===== src/rtl/mod12_pkg.sv =====
// mod12_pkg: shared constants, event record and reference-model helper for the
// mod-12 counter event tracker.
package mod12_pkg;

   localparam logic [3:0] MOD12_MAX   = 4'd11;

   localparam logic [1:0] EVT_WRAP_DN = 2'd0;
   localparam logic [1:0] EVT_LOAD    = 2'd1;
   localparam logic [1:0] EVT_WRAP_UP = 2'd2;
   localparam logic [1:0] EVT_ERR     = 2'd3;

   typedef struct packed {
      logic [1:0] code;
      logic [3:0] value;
   } evt_t;

   // Count value the counter must present one cycle after seeing these controls.
   // Plain 4-bit arithmetic so out-of-range values (12..15) step exactly as the counter does.
   function automatic logic [3:0] mod12_expect(input logic       p_rst,
                                               input logic       p_load,
                                               input logic       p_mode,
                                               input logic [3:0] p_din,
                                               input logic [3:0] p_cnt);
      logic [3:0] nxt;
      if (p_rst)
         nxt = 4'd0;
      else if (p_load)
         nxt = p_din;
      else if (p_mode)
         nxt = (p_cnt == MOD12_MAX) ? 4'd0 : p_cnt + 4'd1;
      else
         nxt = (p_cnt == 4'd0) ? MOD12_MAX : p_cnt - 4'd1;
      return nxt;
   endfunction

endpackage


===== src/rtl/mod12_event_tracker_fifo.sv =====
// mod12_evt_fifo: synchronous show-ahead FIFO of evt_t entries. The head entry is
// visible on 'head' whenever 'valid' is high and reads as zero when empty.
// A push is accepted on a full FIFO only when a pop happens on the same edge.
module mod12_evt_fifo
   import mod12_pkg::*;
#(
   parameter int unsigned DEPTH = 4
) (
   input  logic                     clk,
   input  logic                     rst,
   input  logic                     push,
   input  evt_t                     push_entry,
   input  logic                     pop,
   output evt_t                     head,
   output logic                     valid,
   output logic                     full,
   output logic [$clog2(DEPTH):0]   level
);

   localparam int unsigned AW = $clog2(DEPTH);

   evt_t          mem [DEPTH];
   logic [AW-1:0] wr_ptr;
   logic [AW-1:0] rd_ptr;
   logic [AW:0]   count;
   logic          empty;
   logic          do_push;
   logic          do_pop;

   assign empty   = (count == '0);
   assign full    = (count == (AW+1)'(DEPTH));
   assign do_pop  = pop && !empty;
   assign do_push = push && (!full || do_pop);

   // Pointer and occupancy tracking; reset empties the FIFO regardless of push/pop.
   always_ff @(posedge clk) begin
      if (rst) begin
         wr_ptr <= '0;
         rd_ptr <= '0;
         count  <= '0;
      end else begin
         if (do_push)
            wr_ptr <= wr_ptr + AW'(1);
         if (do_pop)
            rd_ptr <= rd_ptr + AW'(1);
         case ({do_push, do_pop})
            2'b10:   count <= count + (AW+1)'(1);
            2'b01:   count <= count - (AW+1)'(1);
            default: count <= count;
         endcase
      end
   end

   // Entry storage; contents need no reset because the pointers gate visibility.
   always_ff @(posedge clk) begin
      if (!rst && do_push)
         mem[wr_ptr] <= push_entry;
   end

   // Show-ahead head; zero while empty.
   always_comb begin
      head = '0;
      if (!empty)
         head = mem[rd_ptr];
   end

   assign valid = !empty;
   assign level = count;

endmodule


===== src/rtl/mod12_event_tracker.sv =====
// mod12_event_tracker: monitor for the loadable up/down mod-12 counter.
// Shadows the counter controls one cycle, classifies each count transition as
// LOAD / WRAP_UP / WRAP_DN / ERR, tracks net wraps and queues events in a FIFO.
// Optional: define MOD12_TRK_ERR_CHECK_EN to enable reference-model ERR detection.
module mod12_event_tracker
   import mod12_pkg::*;
#(
   parameter int unsigned DEPTH  = 4,
   parameter int unsigned WRAP_W = 8
) (
   input  logic                     clk,
   input  logic                     rst,
   input  logic                     mode,
   input  logic                     load,
   input  logic [3:0]               data_in,
   input  logic [3:0]               cnt_in,
   input  logic                     evt_ready,
   output logic                     evt_valid,
   output logic [1:0]               evt_code,
   output logic [3:0]               evt_value,
   output logic [WRAP_W-1:0]        wrap_count,
   output logic [$clog2(DEPTH):0]   fifo_level,
   output logic                     ovf,
   output logic                     err_seen
);

   logic       p_rst;
   logic       p_load;
   logic       p_mode;
   logic [3:0] p_cnt;

   logic       err_det;
   logic       wrap_up;
   logic       wrap_dn;
   logic       evt_det;
   logic [1:0] det_code;
   logic       pop;
   logic       fifo_full;
   evt_t       head;

   // Shadow of this cycle's counter controls and output, as seen by the counter.
   always_ff @(posedge clk) begin
      if (rst) begin
         p_rst  <= 1'b1;
         p_load <= 1'b0;
         p_mode <= 1'b0;
         p_cnt  <= '0;
      end else begin
         p_rst  <= 1'b0;
         p_load <= load;
         p_mode <= mode;
         p_cnt  <= cnt_in;
      end
   end

`ifdef MOD12_TRK_ERR_CHECK_EN
   logic [3:0] p_din;
   logic [3:0] exp_cnt;

   // Load data shadow; only the reference model consumes it.
   always_ff @(posedge clk) begin
      if (rst)
         p_din <= '0;
      else
         p_din <= data_in;
   end

   assign exp_cnt = mod12_expect(p_rst, p_load, p_mode, p_din, p_cnt);
   assign err_det = (cnt_in != exp_cnt);

   // Sticky record of any reference-model mismatch.
   always_ff @(posedge clk) begin
      if (rst)
         err_seen <= 1'b0;
      else if (err_det)
         err_seen <= 1'b1;
   end
`else
   // Without the reference model, load data has no consumer.
   logic unused_data_in;
   assign unused_data_in = ^data_in;
   assign err_det  = 1'b0;
   assign err_seen = 1'b0;
`endif

   assign wrap_up = !p_rst && !p_load &&  p_mode && (p_cnt == MOD12_MAX) && (cnt_in == 4'd0);
   assign wrap_dn = !p_rst && !p_load && !p_mode && (p_cnt == 4'd0)      && (cnt_in == MOD12_MAX);

   // Priority classifier: at most one event per cycle, ERR first.
   always_comb begin
      evt_det  = 1'b0;
      det_code = EVT_WRAP_DN;
      if (err_det) begin
         evt_det  = 1'b1;
         det_code = EVT_ERR;
      end else if (p_load && !p_rst) begin
         evt_det  = 1'b1;
         det_code = EVT_LOAD;
      end else if (wrap_up) begin
         evt_det  = 1'b1;
         det_code = EVT_WRAP_UP;
      end else if (wrap_dn) begin
         evt_det  = 1'b1;
         det_code = EVT_WRAP_DN;
      end
   end

   // Net wrap count; counts even when the event itself is dropped, never on ERR.
   always_ff @(posedge clk) begin
      if (rst)
         wrap_count <= '0;
      else if (!err_det && wrap_up)
         wrap_count <= wrap_count + WRAP_W'(1);
      else if (!err_det && wrap_dn)
         wrap_count <= wrap_count - WRAP_W'(1);
   end

   assign pop = evt_valid && evt_ready;

   // Sticky overflow: an event arrived while full with no pop to make room.
   always_ff @(posedge clk) begin
      if (rst)
         ovf <= 1'b0;
      else if (evt_det && fifo_full && !pop)
         ovf <= 1'b1;
   end

   mod12_evt_fifo #(
      .DEPTH (DEPTH)
   ) u_fifo (
      .clk        (clk),
      .rst        (rst),
      .push       (evt_det),
      .push_entry ('{code: det_code, value: cnt_in}),
      .pop        (pop),
      .head       (head),
      .valid      (evt_valid),
      .full       (fifo_full),
      .level      (fifo_level)
   );

   assign evt_code  = head.code;
   assign evt_value = head.value;

endmodule


===== config.mk =====
export PLATFORM = asap7
export DESIGN_NAME = mod12_event_tracker
export DESIGN_NICKNAME = d
export VERILOG_FILES = /design/src/rtl/mod12_pkg.sv /design/src/rtl/mod12_event_tracker_fifo.sv /design/src/rtl/mod12_event_tracker.sv
export SDC_FILE = /design/constraint.sdc
export NUM_CORES = 1
export LEC_CHECK = 0
export BUFFER_PORTS_ARGS = -buffer_cell BUFx2_ASAP7_75t_R
export CORE_MARGIN = 1
export CORE_UTILIZATION = 30
export CORNER = BC
export DETAILED_ROUTE_END_ITERATION = 7
export MAX_ROUTING_LAYER = M5
export PLACE_DENSITY = 0.47
export SETUP_SLACK_MARGIN = 20.0
export SYNTH_ARGS = -nofsm -noshare
export SYNTH_HDL_FRONTEND = slang
export SYNTH_SLANG_ARGS = --single-unit

===== constraint.sdc =====
# times in ps, capacitances in fF
create_clock -name clk -period 685 [get_ports clk]
set_input_delay 102.75 -clock clk [delete_from_list [all_inputs] [get_ports clk]]
set_output_delay 102.75 -clock clk [all_outputs]
set_load 2 [all_outputs]

===== asap7_excerpts/config.mk =====
# From asap7/config.mk (excerpt)
# The design's config.mk overrides what is set with ?=.
export DONT_USE_CELLS          = *x1p*_ASAP7* *xp*_ASAP7*
export DONT_USE_CELLS          += SDF* ICG*
export PLACE_DENSITY ?= 0.60
export MIN_ROUTING_LAYER       ?= M2
export MIN_CLK_ROUTING_LAYER   ?= M4
export MAX_ROUTING_LAYER       ?= M7

===== asap7_excerpts/tech.lef =====
# From asap7/lef/asap7_tech_1x_201209.lef (excerpt)
LAYER M1
  TYPE ROUTING ;
  DIRECTION VERTICAL ;
  PITCH 0.036 ;
  WIDTH 0.018 ;
END M1
LAYER M2
  TYPE ROUTING ;
  DIRECTION HORIZONTAL ;
  WIDTH 0.018 ;
  PITCH 0.045 0.036 ;
END M2
LAYER M3
  TYPE ROUTING ;
  DIRECTION VERTICAL ;
  PITCH 0.036 ;
  WIDTH 0.018 ;
END M3
LAYER M4
  TYPE ROUTING ;
  DIRECTION HORIZONTAL ;
  PITCH 0.048 ;
  WIDTH 0.024 ;
END M4
LAYER M5
  TYPE ROUTING ;
  DIRECTION VERTICAL ;
  PITCH 0.048 ;
  WIDTH 0.024 ;
END M5
LAYER M6
  TYPE ROUTING ;
  DIRECTION HORIZONTAL ;
  PITCH 0.064 ;
  WIDTH 0.032 ;
END M6
LAYER M7
  TYPE ROUTING ;
  DIRECTION VERTICAL ;
  PITCH 0.064 ;
  WIDTH 0.032 ;
  TYPE ROUTING ;
  DIRECTION VERTICAL ;
END M7
# From asap7/lef/asap7sc7p5t_28_R_1x_220121a.lef (excerpt)
SITE asap7sc7p5t
  CLASS CORE ;
  SIZE 0.054 BY 0.270 ;
END asap7sc7p5t

===== asap7_excerpts/setRC.tcl =====
# From asap7/setRC.tcl (excerpt)
# kohm/um and fF/um, for estimates until the routed wires are extracted.
set_layer_rc -layer M2 -resistance 4.62311E-02 -capacitance 1.84542E-01
set_layer_rc -layer M3 -resistance 3.63251E-02 -capacitance 1.53955E-01
set_layer_rc -layer M4 -resistance 2.03083E-02 -capacitance 1.89434E-01
set_layer_rc -layer M5 -resistance 1.93005E-02 -capacitance 1.71593E-01
set_layer_rc -layer M6 -resistance 1.18619E-02 -capacitance 1.76146E-01
set_layer_rc -layer M7 -resistance 1.25311E-02 -capacitance 1.47030E-01
set_wire_rc -signal -resistance 3.23151E-02 -capacitance 1.73323E-01
set_wire_rc -clock -resistance 5.13971E-02 -capacitance 1.44549E-01

===== asap7_excerpts/cells.lib =====
/* An excerpt, not the whole library; the values are those that the flow read. It holds, for a
   selection of cell families, the type with the most instances after synthesis of run 1. Some cells
   of the worst setup path after layout of run 1 are included. Delay tables are given for some arcs
   of that path. All files have the units and conditions of the first. Other cells, attributes and
   tables are omitted. */
/* asap7/lib/NLDM/asap7sc7p5t_INVBUF_RVT_FF_nldm_220122.lib.gz */
library (asap7sc7p5t_INVBUF_RVT_FF_nldm_211120) {
  delay_model : table_lookup;
  capacitive_load_unit (1,ff);
  leakage_power_unit : "1pW";
  time_unit : "1ps";
  voltage_unit : "1V";
  nom_temperature : 0;
  nom_voltage : 0.77;
  operating_conditions (PVT_0P77V_0C) {
    process : 1;
    temperature : 0;
    voltage : 0.77;
  }
  cell (INVx1_ASAP7_75t_R) {
    area : 0.04374;
    leakage_power () {
      value : 32.6162;
    }
    pin (Y) {
      direction : output;
      function : "!A";
    }
    pin (A) {
      direction : input;
      capacitance : 0.683716;
      rise_capacitance : 0.683678;
      fall_capacitance : 0.683716;
    }
  }
}
/* asap7/lib/NLDM/asap7sc7p5t_OA_RVT_FF_nldm_211120.lib.gz */
library (asap7sc7p5t_OA_RVT_FF_nldm_211120) {
  lu_table_template (delay_template_7x7_x1) {
    variable_1 : input_net_transition;
    variable_2 : total_output_net_capacitance;
  }
  cell (OA21x2_ASAP7_75t_R) {
    area : 0.10206;
    pin (Y) {
      direction : output;
      function : "(A1 * B) + (A2 * B)";
      timing () {
        related_pin : "A2";
        timing_sense : positive_unate;
        timing_type : combinational;
        cell_rise (delay_template_7x7_x1) {
          index_1 ("5, 10, 20, 40, 80, 160, 320");
          index_2 ("1.44, 2.88, 5.76, 11.52, 23.04, 46.08, 92.16");
          values ( \
            "15.2143, 17.7537, 22.1247, 30.0631, 45.4002, 75.8248, 136.576", \
            "16.5926, 19.1316, 23.4977, 31.4478, 46.7988, 77.2226, 137.975", \
            "19.3188, 21.8512, 26.2193, 34.1652, 49.5141, 79.9477, 140.704", \
            "23.0486, 25.6471, 30.0836, 38.1596, 53.4996, 83.9296, 144.691", \
            "27.9889, 30.6304, 35.08, 43.1209, 58.5988, 89.0958, 149.844", \
            "34.1235, 36.9987, 41.5767, 49.6588, 64.9275, 95.4723, 156.282", \
            "41.4966, 44.7201, 49.645, 57.9895, 73.3779, 103.632, 164.604" \
          );
        }
      }
    }
    pin (A1) {
      direction : input;
      capacitance : 0.618357;
      rise_capacitance : 0.61012;
      fall_capacitance : 0.618357;
    }
    pin (A2) {
      direction : input;
      capacitance : 0.64849;
      rise_capacitance : 0.64849;
      fall_capacitance : 0.648421;
    }
    pin (B) {
      direction : input;
      capacitance : 0.636321;
      rise_capacitance : 0.636321;
      fall_capacitance : 0.629252;
    }
  }
}
/* asap7/lib/NLDM/asap7sc7p5t_SIMPLE_RVT_FF_nldm_211120.lib.gz */
library (asap7sc7p5t_SIMPLE_RVT_FF_nldm_250407) {
  lu_table_template (delay_template_7x7) {
    variable_1 : input_net_transition;
    variable_2 : total_output_net_capacitance;
  }
  cell (NAND2x1_ASAP7_75t_R) {
    area : 0.08748;
    cell_leakage_power : 73.0228;
    leakage_power () {
      value : 73.0228;
    }
    pin (Y) {
      direction : output;
      function : "(!A) + (!B)";
      timing () {
        related_pin : "A";
        timing_sense : negative_unate;
        timing_type : combinational;
        cell_rise (delay_template_7x7) {
          index_1 ("5, 10, 20, 40, 80, 160, 320");
          index_2 ("0.72, 1.44, 2.88, 5.76, 11.52, 23.04, 46.08");
          values ( \
            "7.75494, 9.7572, 13.6493, 21.2951, 36.4812, 66.7706, 127.311", \
            "9.39398, 11.4082, 15.3268, 23.0008, 38.2052, 68.507, 129.047", \
            "12.2943, 14.6909, 18.764, 26.4519, 41.6977, 72.0438, 132.584", \
            "16.4925, 19.5726, 24.8797, 33.49, 48.736, 79.0879, 139.679", \
            "22.6271, 26.6672, 33.6571, 44.9163, 62.784, 93.2773, 153.858", \
            "31.9254, 37.2873, 46.4897, 61.2265, 84.8613, 121.191, 182.38", \
            "47.13, 54.009, 65.6682, 85.2453, 116.418, 164.373, 238.201" \
          );
        }
      }
    }
    pin (A) {
      direction : input;
      capacitance : 1.07898;
      rise_capacitance : 1.07898;
      fall_capacitance : 1.04531;
    }
    pin (B) {
      direction : input;
      capacitance : 1.08055;
      rise_capacitance : 1.07894;
      fall_capacitance : 1.08055;
    }
  }
}
/* asap7/lib/NLDM/asap7sc7p5t_SEQ_RVT_FF_nldm_220123.lib */
library (asap7sc7p5t_SEQ_RVT_FF_nldm_220123) {
  cell (DFFHQNx1_ASAP7_75t_R) {
    area : 0.2916;
    leakage_power () {
      value : 150.698;
    }
    pin (QN) {
      direction : output;
      function : "IQN";
    }
    pin (CLK) {
      direction : input;
      capacitance : 0.52201;
      rise_capacitance : 0.517449;
      fall_capacitance : 0.52201;
    }
    pin (D) {
      direction : input;
      capacitance : 0.62135;
      rise_capacitance : 0.62135;
      fall_capacitance : 0.619256;
    }
    ff (IQN,IQNN) {
      clocked_on : "CLK";
      next_state : "!D";
    }
  }
}

Use of the excerpt's cells after synthesis of run 1
{ "synth_cell_usage": {"columns": ["lib_cell", "n", "total_area_um2"], "rows": [
  ["DFFHQNx1", 49, 14.288],
  ["INVx1", 35, 1.531],
  ["NAND2x1", 31, 2.712],
  ["OA21x2", 27, 2.756],
  ["other types (31)", 146, 15.382],
  ["total", 288, 36.669]
]} }

Worst setup path after layout of run 1, arc by arc
Loads are pin plus wire capacitance. Wire resistance can move a delay away from a plain table lookup.
{ "layout_launch": {"path_type": "flip-flop to output port", "launch_clk_at_ps": 43.6} }
{ "layout_arcs": {"columns": ["lib_cell", "arc", "edges", "input_wire_delay_ps", "input_transition_ps", "fanout", "output_load_fF", "cell_delay_ps", "t_out_ps"], "rows": [
  ["DFFHQNx1", "CLK->QN", "rise->fall", 0.0, 21.5, 24, 22.96, 94.5, 138.0],
  ["NAND2x1", "A->Y", "fall->rise", 2.6, 128.4, 1, 0.65, 27.8, 168.4],
  ["OA211x2", "B->Y", "rise->rise", 0.1, 27.8, 1, 0.87, 23.3, 191.8],
  ["OA21x2", "A2->Y", "rise->rise", 0.1, 11.8, 1, 0.66, 15.7, 207.6],
  ["BUFx2", "A->Y", "rise->rise", 0.1, 7.4, 1, 2.13, 14.6, 222.2]
]} }
{ "layout_capture": {"arrival_ps": 222.4, "required_time_ps": 582.2, "slack_ps": 359.8} }

==> metrics, run 1 <==
DRC viols 0; design area 41.1 sq um; Yosys Warn Count 1; number of core rows 40; VDD IR-drop max 1.90 mV; First DRT Iteration DRCs 35; Worst Hold Class flop to flop; synth top area cells DFFHQNx1, OA21x2, NAND2x1; Internal 0.211 mW; die width 13.1 um; Worst Setup End Kind output port; Total Wirelength between 600 and 700 um; P&R area growth vs syn 12.1%; relative slew slack 53.4%; reported net switching power between 0.06 and 0.07 mW; worst-path fanout max 24; WL/cell 1.71 um; top cell type by total area after synthesis DFFHQNx1; Post-Syn Area 36.7 sq um; Tightest Pin Transition ~150 ps; post-route ant nets 0; Crit path arrival time 222 ps; die area approximately 170 sq um; Num CTS Buffers 5; part of the power in registers 47.6%; Final Total Pwr roughly 0.28 mW; Top delay family on crit path flip-flops; CTS tree done; dpl cells 380; setup ws final 360 ps; Levels on crit path 4; power per cell area 6800 nW/um^2; Critical Path Max Stage Delay 94 ps; Critical Path RT 582 ps; worst r2r path cells 9; Slowest-stage cell, CP DFFHQNx1; Syn Nets between 300 and 400; CTS sink count approximately 50; largest net degree at the start of global routing 25; Final min period 325 ps; hold buffers post-CTS 0; io pins 33; Seq/Total Area, Yosys 39.0%; CORE AREA ~120 sq um; FF+latch count, synth just under 50; Setup TNS Final 0 ps; via count 2,448; vias in the first global route ~2.4k; H-tree levels 2; fin nets 321; placed cell area 39.7 sq um; Lkg Pwr 26.0 nW; clk buf depth 2; global-route wire length before repair 1090 um; top-area cell type share of the netlist area 39.0%; die height 13.1 um; Max Slew Vio Count 0; Fin. Hold Viols 0; Post-Syn Instances between 200 and 300; drt pass-1 iters 2; RSZ-0062 raised after global routing no; Yosys cell types 35; share of layout cells above drive strength 1 38.3%; fillers 591; Logic pwr share 18.3%; Non-Filler Instances ~390; count of final setup violators 0; via/cell ratio 6.31; Tot GR Track Use 6.52%; Final period util about 47%; status complete, no violations; switching share of power around 25%; max-cap check violation count 0; Place WS 336 ps; clk_skew 2.15 ps; # port buffers 27; worst hold path depth 2; Clock power frac 34.1%; CP Cell Sequence NAND2x1, OA211x2, OA21x2, BUFx2; gr ovfl total 0; Synth Area per Inst approximately 0.13 sq um; # diodes 0; Starting Density 30.8%; DP HPWL 470 um; gp weighted congestion 0.533; Clock transition at path regs 21 ps; post-CTS sizing 0; CP bufs+invs 1; Setup CP Type flop to output port; Startpoint Class flop; Max Freq 3080 MHz; Worst-Skew Late Latency roughly 43 ps; CTS root buffer BUFx4; setup bufs post-CTS 0
-- cells in the final DEF, fill, tap and decap left out, drive strengths merged --
cell	instances
AO21	17
INV	36
AND2	18
BUF	35
AO211	3
AND4	7
FA	1
NAND2	31
OR3	10
AND3	10
AO22	2
TIELO	1
XOR2	1
NAND3	1
OAI21	6
OR4	6
AOI21	1
OR2	3
OA21	27
DFFHQN	49
AND5	3
OR5	1
XNOR2	6
NOR2	12
AOI211	3
OA211	18
-- worst register-to-register path: cells and delay by family (launching register included) --
kind                     cells  stage delay [ps]
AND/OR/NAND/NOR              4              112
flip-flops                   1               48
AO/OA/AOI/OAI                2               32
adder cells (fa/ha/maj)      1               26
XOR/XNOR                     1               21
buffers and inverters        1               14
-- per-stage QoR --
stage / utilization [%] / hold slack [ps]
3_5_place_dp: 33.3 / 44.6
4_1_cts: 34.6 / 45.2
6_report: 34.6 / 45.2
3_3_place_gp: 33.3 / 44.7
2_1_floorplan: - / 43.7
5_1_grt: 34.6 / 46.9
-- synth_stat cells (all sizes together) --
master,n
DFFHQN,49
INV,36
NAND2,31
OA21,27
AND2,18
OA211,18
AO21,17
BUF,15
NOR2,12
AND3,10
OR3,10
AND4,7
OAI21,6
OR4,6
XNOR2,6
AND5,3
AO211,3
AOI211,3
OR2,3
AO22,2
AOI21,1
FA,1
NAND3,1
OR5,1
TIELO,1
XOR2,1
-- final cells by class --
class / count / area, sq um / area share, %
sequential: 49 / 14.3 / 34.8
inverter: 36 / 1.59 / 3.87
tie: 1 / 0.0437 / 0.106
clock buffer: 8 / 1.46 / 3.55
tap: 80 / 2.33 / 5.67
timing repair buffer: 27 / 1.97 / 4.79
multi-input combinational: 187 / 19.4 / 47.3
-- logic make-up (layout without fill, tap and decap cells) --
group,count (synthesis),in the layout,synth area share [%]
AND/OR/NAND/NOR,102,102,25.7
AO/OA/AOI/OAI,77,77,23.7
buffers and inverters,51,71,7.91
flip-flops,49,49,39.0
XOR/XNOR,7,7,3.10
adder cells (fa/ha/maj),1,1,0.557
other,1,1,0.119
-- layer usage --
layer  global-route usage [%]  routed length, um
M4                       1.45                 31
M5                       1.33                 18
M2                       11.5                297
M6                          -                  0
M7                          -                  0
M3                       10.1                318
-- power groups by stage --
stage               sequential, mW  combinational [mW]  clock (mW)
floorplan                    0.135              0.0474           0
global placement             0.138              0.0513           0
detailed placement           0.138              0.0515           0
CTS                          0.133              0.0517      0.0971
global route                 0.134              0.0543       0.100
finish                       0.133              0.0511      0.0954
-- state kept, by name (all words and copies together), names as in the netlist, named ones only --
name / cells
u_fifo.wr_ptr: 2
p_mode: 1
p_rst: 1
u_fifo.rd_ptr: 2
ovf: 1
u_fifo.mem: 24
p_cnt: 4
u_fifo.level: 3
wrap_count: 8
p_load: 1
-- final timing paths --
check	startpoint	to	slack, ps
worst min register to register	u_fifo.mem[2][2]$_DFFE_PP_	u_fifo.mem[2][2]$_DFFE_PP_	45
worst max-delay path	flop	evt_value[3]	360
worst max register to register	p_rst$_DFF_P_	wrap_count[6]$_SDFFE_PP0P_	428
worst min-delay path	u_fifo.mem[2][2]$_DFFE_PP_	u_fifo.mem[2][2]$_DFFE_PP_	45
No activity file was read; power rests on OpenSTA's default activity.
==> run 2: changes to the inputs <==
--- a/config.mk
+++ b/config.mk
@@ -11,7 +11,7 @@
 export CORNER = BC
 export DETAILED_ROUTE_END_ITERATION = 7
 export MAX_ROUTING_LAYER = M5
-export PLACE_DENSITY = 0.47
+export PLACE_DENSITY = 0.48
 export SETUP_SLACK_MARGIN = 20.0
 export SYNTH_ARGS = -nofsm -noshare
 export SYNTH_HDL_FRONTEND = slang
==> constraint.sdc (replaced) <==
# times in ps, capacitances in fF
create_clock -name clk -period 270 [get_ports clk]
set_input_delay 40.5 -clock clk [delete_from_list [all_inputs] [get_ports clk]]
set_output_delay 40.5 -clock clk [all_outputs]
set_load 2 [all_outputs]
==> run 2 against run 1 <==
- global-route usage about the same
- setup slack worse by 330 ps
- combinational power grew to 2.6 times the previous value
==> metrics, run 2 (synthesis results as in run 1) <==
io pins 33 (unchanged); CTS sink count 49 (unchanged); Lkg Pwr 26.4 nW (was 26.0 nW); drt pass-1 iters 2 (unchanged); dpl cells 388 (was 380); gr ovfl total 0 (unchanged); Final Total Pwr 0.669 mW (was 0.280 mW); DRC viols 0 (unchanged); VDD IR-drop max 4.68 mV (was 1.90 mV); Setup CP Type flop to output port (unchanged); Layout Utilization 34.9% (was 34.6%); biggest regs u_fifo.mem x24, wrap_count x8, p_cnt x4 (unchanged); # port buffers 27 (unchanged); Num CTS Buffers 5 (unchanged); count of final setup violators 0 (unchanged); via count 2,407 (was 2,448); max-cap check violation count 0 (unchanged); Worst-Skew Late Latency 44 ps (was 43 ps); Tightest Pin Transition 55.2 ps (was 149 ps); clk buf depth 2 (unchanged); commonest non-fill, non-tap cell in the layout DFFHQNx1 (unchanged); CTS root buffer BUFx4 (unchanged); Worst Hold Class input pin to flop (was flop to flop); RSZ-0062 raised after global routing no (unchanged); # diodes 0 (unchanged); fillers 583 (was 591); status complete, no violations (unchanged); Tot GR Track Use 6.55% (was 6.52%); WL/cell 1.64 um (was 1.71 um); setup ws final 33.0 ps (was 360 ps); Startpoint Class flop (unchanged); H-tree levels 2 (unchanged); CORE AREA 119 sq um (unchanged); number of flip-flops in the largest register 24 (unchanged); Worst Setup End Kind output port (unchanged); Max Slew Vio Count 0 (unchanged); vias in the first global route 2,261 (was 2,377); flop-to-flop setup slack 40 ps (was 428 ps); Final Hold Slack 3.41 ps (was 45.2 ps); Total Wirelength 649 um (was 665 um); Fin. Hold Viols 0 (unchanged); DP HPWL 480 um (was 470 um); placed cell area 40.4 sq um (was 39.7 sq um); P&R area growth vs syn 13.2% (was 12.1%); share of layout cells above drive strength 1 40.2% (was 38.3%); via/cell ratio 6.08 (was 6.31); CTS tree done (unchanged); die width 13.1 um (unchanged); gp weighted congestion 0.511 (was 0.533); Crit path arrival time 197 ps (was 222 ps); Top reg by flops u_fifo.mem (unchanged); largest net degree at the start of global routing 25 (unchanged); number of core rows 40 (unchanged); most frequent cells in the layout DFFHQNx1, INVx1, NAND2x1 (unchanged); Final period util 87.8%; Starting Density 30.8% (unchanged); Place WS 17.6 ps (was 336 ps); Setup TNS Final 0 ps (unchanged); design area 41.5 sq um (was 41.1 sq um); Final min period 237 ps; fin nets 329 (was 321); global-route wire length before repair 1100 um (was 1090 um); First DRT Iteration DRCs 36 (was 35); Seq. cell area 14.3 sq um (unchanged); power per cell area 16,100 nW/um^2 (was 6800 nW/um^2); worst-path fanout max 10 (was 24); Critical Path RT 230 ps (was 582 ps); clk_skew 3.47 ps (was 2.15 ps); die area 170 sq um (unchanged); Non-Filler Instances 396 (was 388); Max Freq 4220 MHz; die height 13.1 um (unchanged); post-route ant nets 0 (unchanged); Clock transition at path regs 22 ps (was 21 ps); area of the multi-input gates 19.4 sq um (about the same); relative slew slack 82.7% (was 53.4%)
==> run 2: cell count changes in the layout (fill, tap and decap cells not counted), sizes merged <==
cell,before,now
BUF,35,42
INV,36,37
==> run 2: layout make-up <==
type / count / area share [%]
clock buffer: 7 / 2.56
clock inverter: 1 / 0.176
inverter: 36 / 3.83
multi-input combinational: 187 / 46.9
sequential: 49 / 34.4
tap: 80 / 5.62
tie: 1 / 0.105
timing repair buffer: 35 / 6.43
==> run 2: metal layers <==
metal | wire [um] | vias to the layer above | track usage [%]
M7 | 0 | - | -
M1 | - | 1022 | -
M3 | 287 | 84 | 8.95
M2 | 310 | 1283 | 13.0
M6 | 0 | 0 | -
M5 | 14 | 0 | 1.23
M4 | 36 | 18 | 1.48
==> run 2: worst paths after layout <==
| kind | end | startpoint | depth (start not counted) |
|---|---|---|---|
| setup reg to reg | wrap_count[6]$_SDFFE_PP0P_ | p_cnt[0]$_SDFF_PP0_ | 10 |
| hold / removal | p_rst$_DFF_P_ | rst | 1 |
| hold reg to reg | u_fifo.mem[3][2]$_DFFE_PP_ | u_fifo.mem[3][2]$_DFFE_PP_ | 2 |
| setup / recovery | evt_value[1] | u_fifo.level[0]$_SDFFE_PP0P_ | 4 |
==> run 2: power by group <==
| part | internal, mW | switching (mW) |
|---|---|---|
| Clock | 0.105 | 0.0942 |
| Combinational | 0.0775 | 0.0554 |
| Sequential | 0.312 | 0.0248 |
| Total | 0.494 | 0.174 |
==> run 2: timing repair <==
action                                  CTS  global route
gates resized for setup                   0             1
endpoints found under the setup margin    0             6
hold buffers                              0             0
setup buffers                             0             0
==> run 2: worst max-delay path, stage by stage (launching register included) <==
cell and delay (ps):
DFFHQNx1 59, INVx1 19, OR3x2 38, OA21x2 19, BUFx2 15
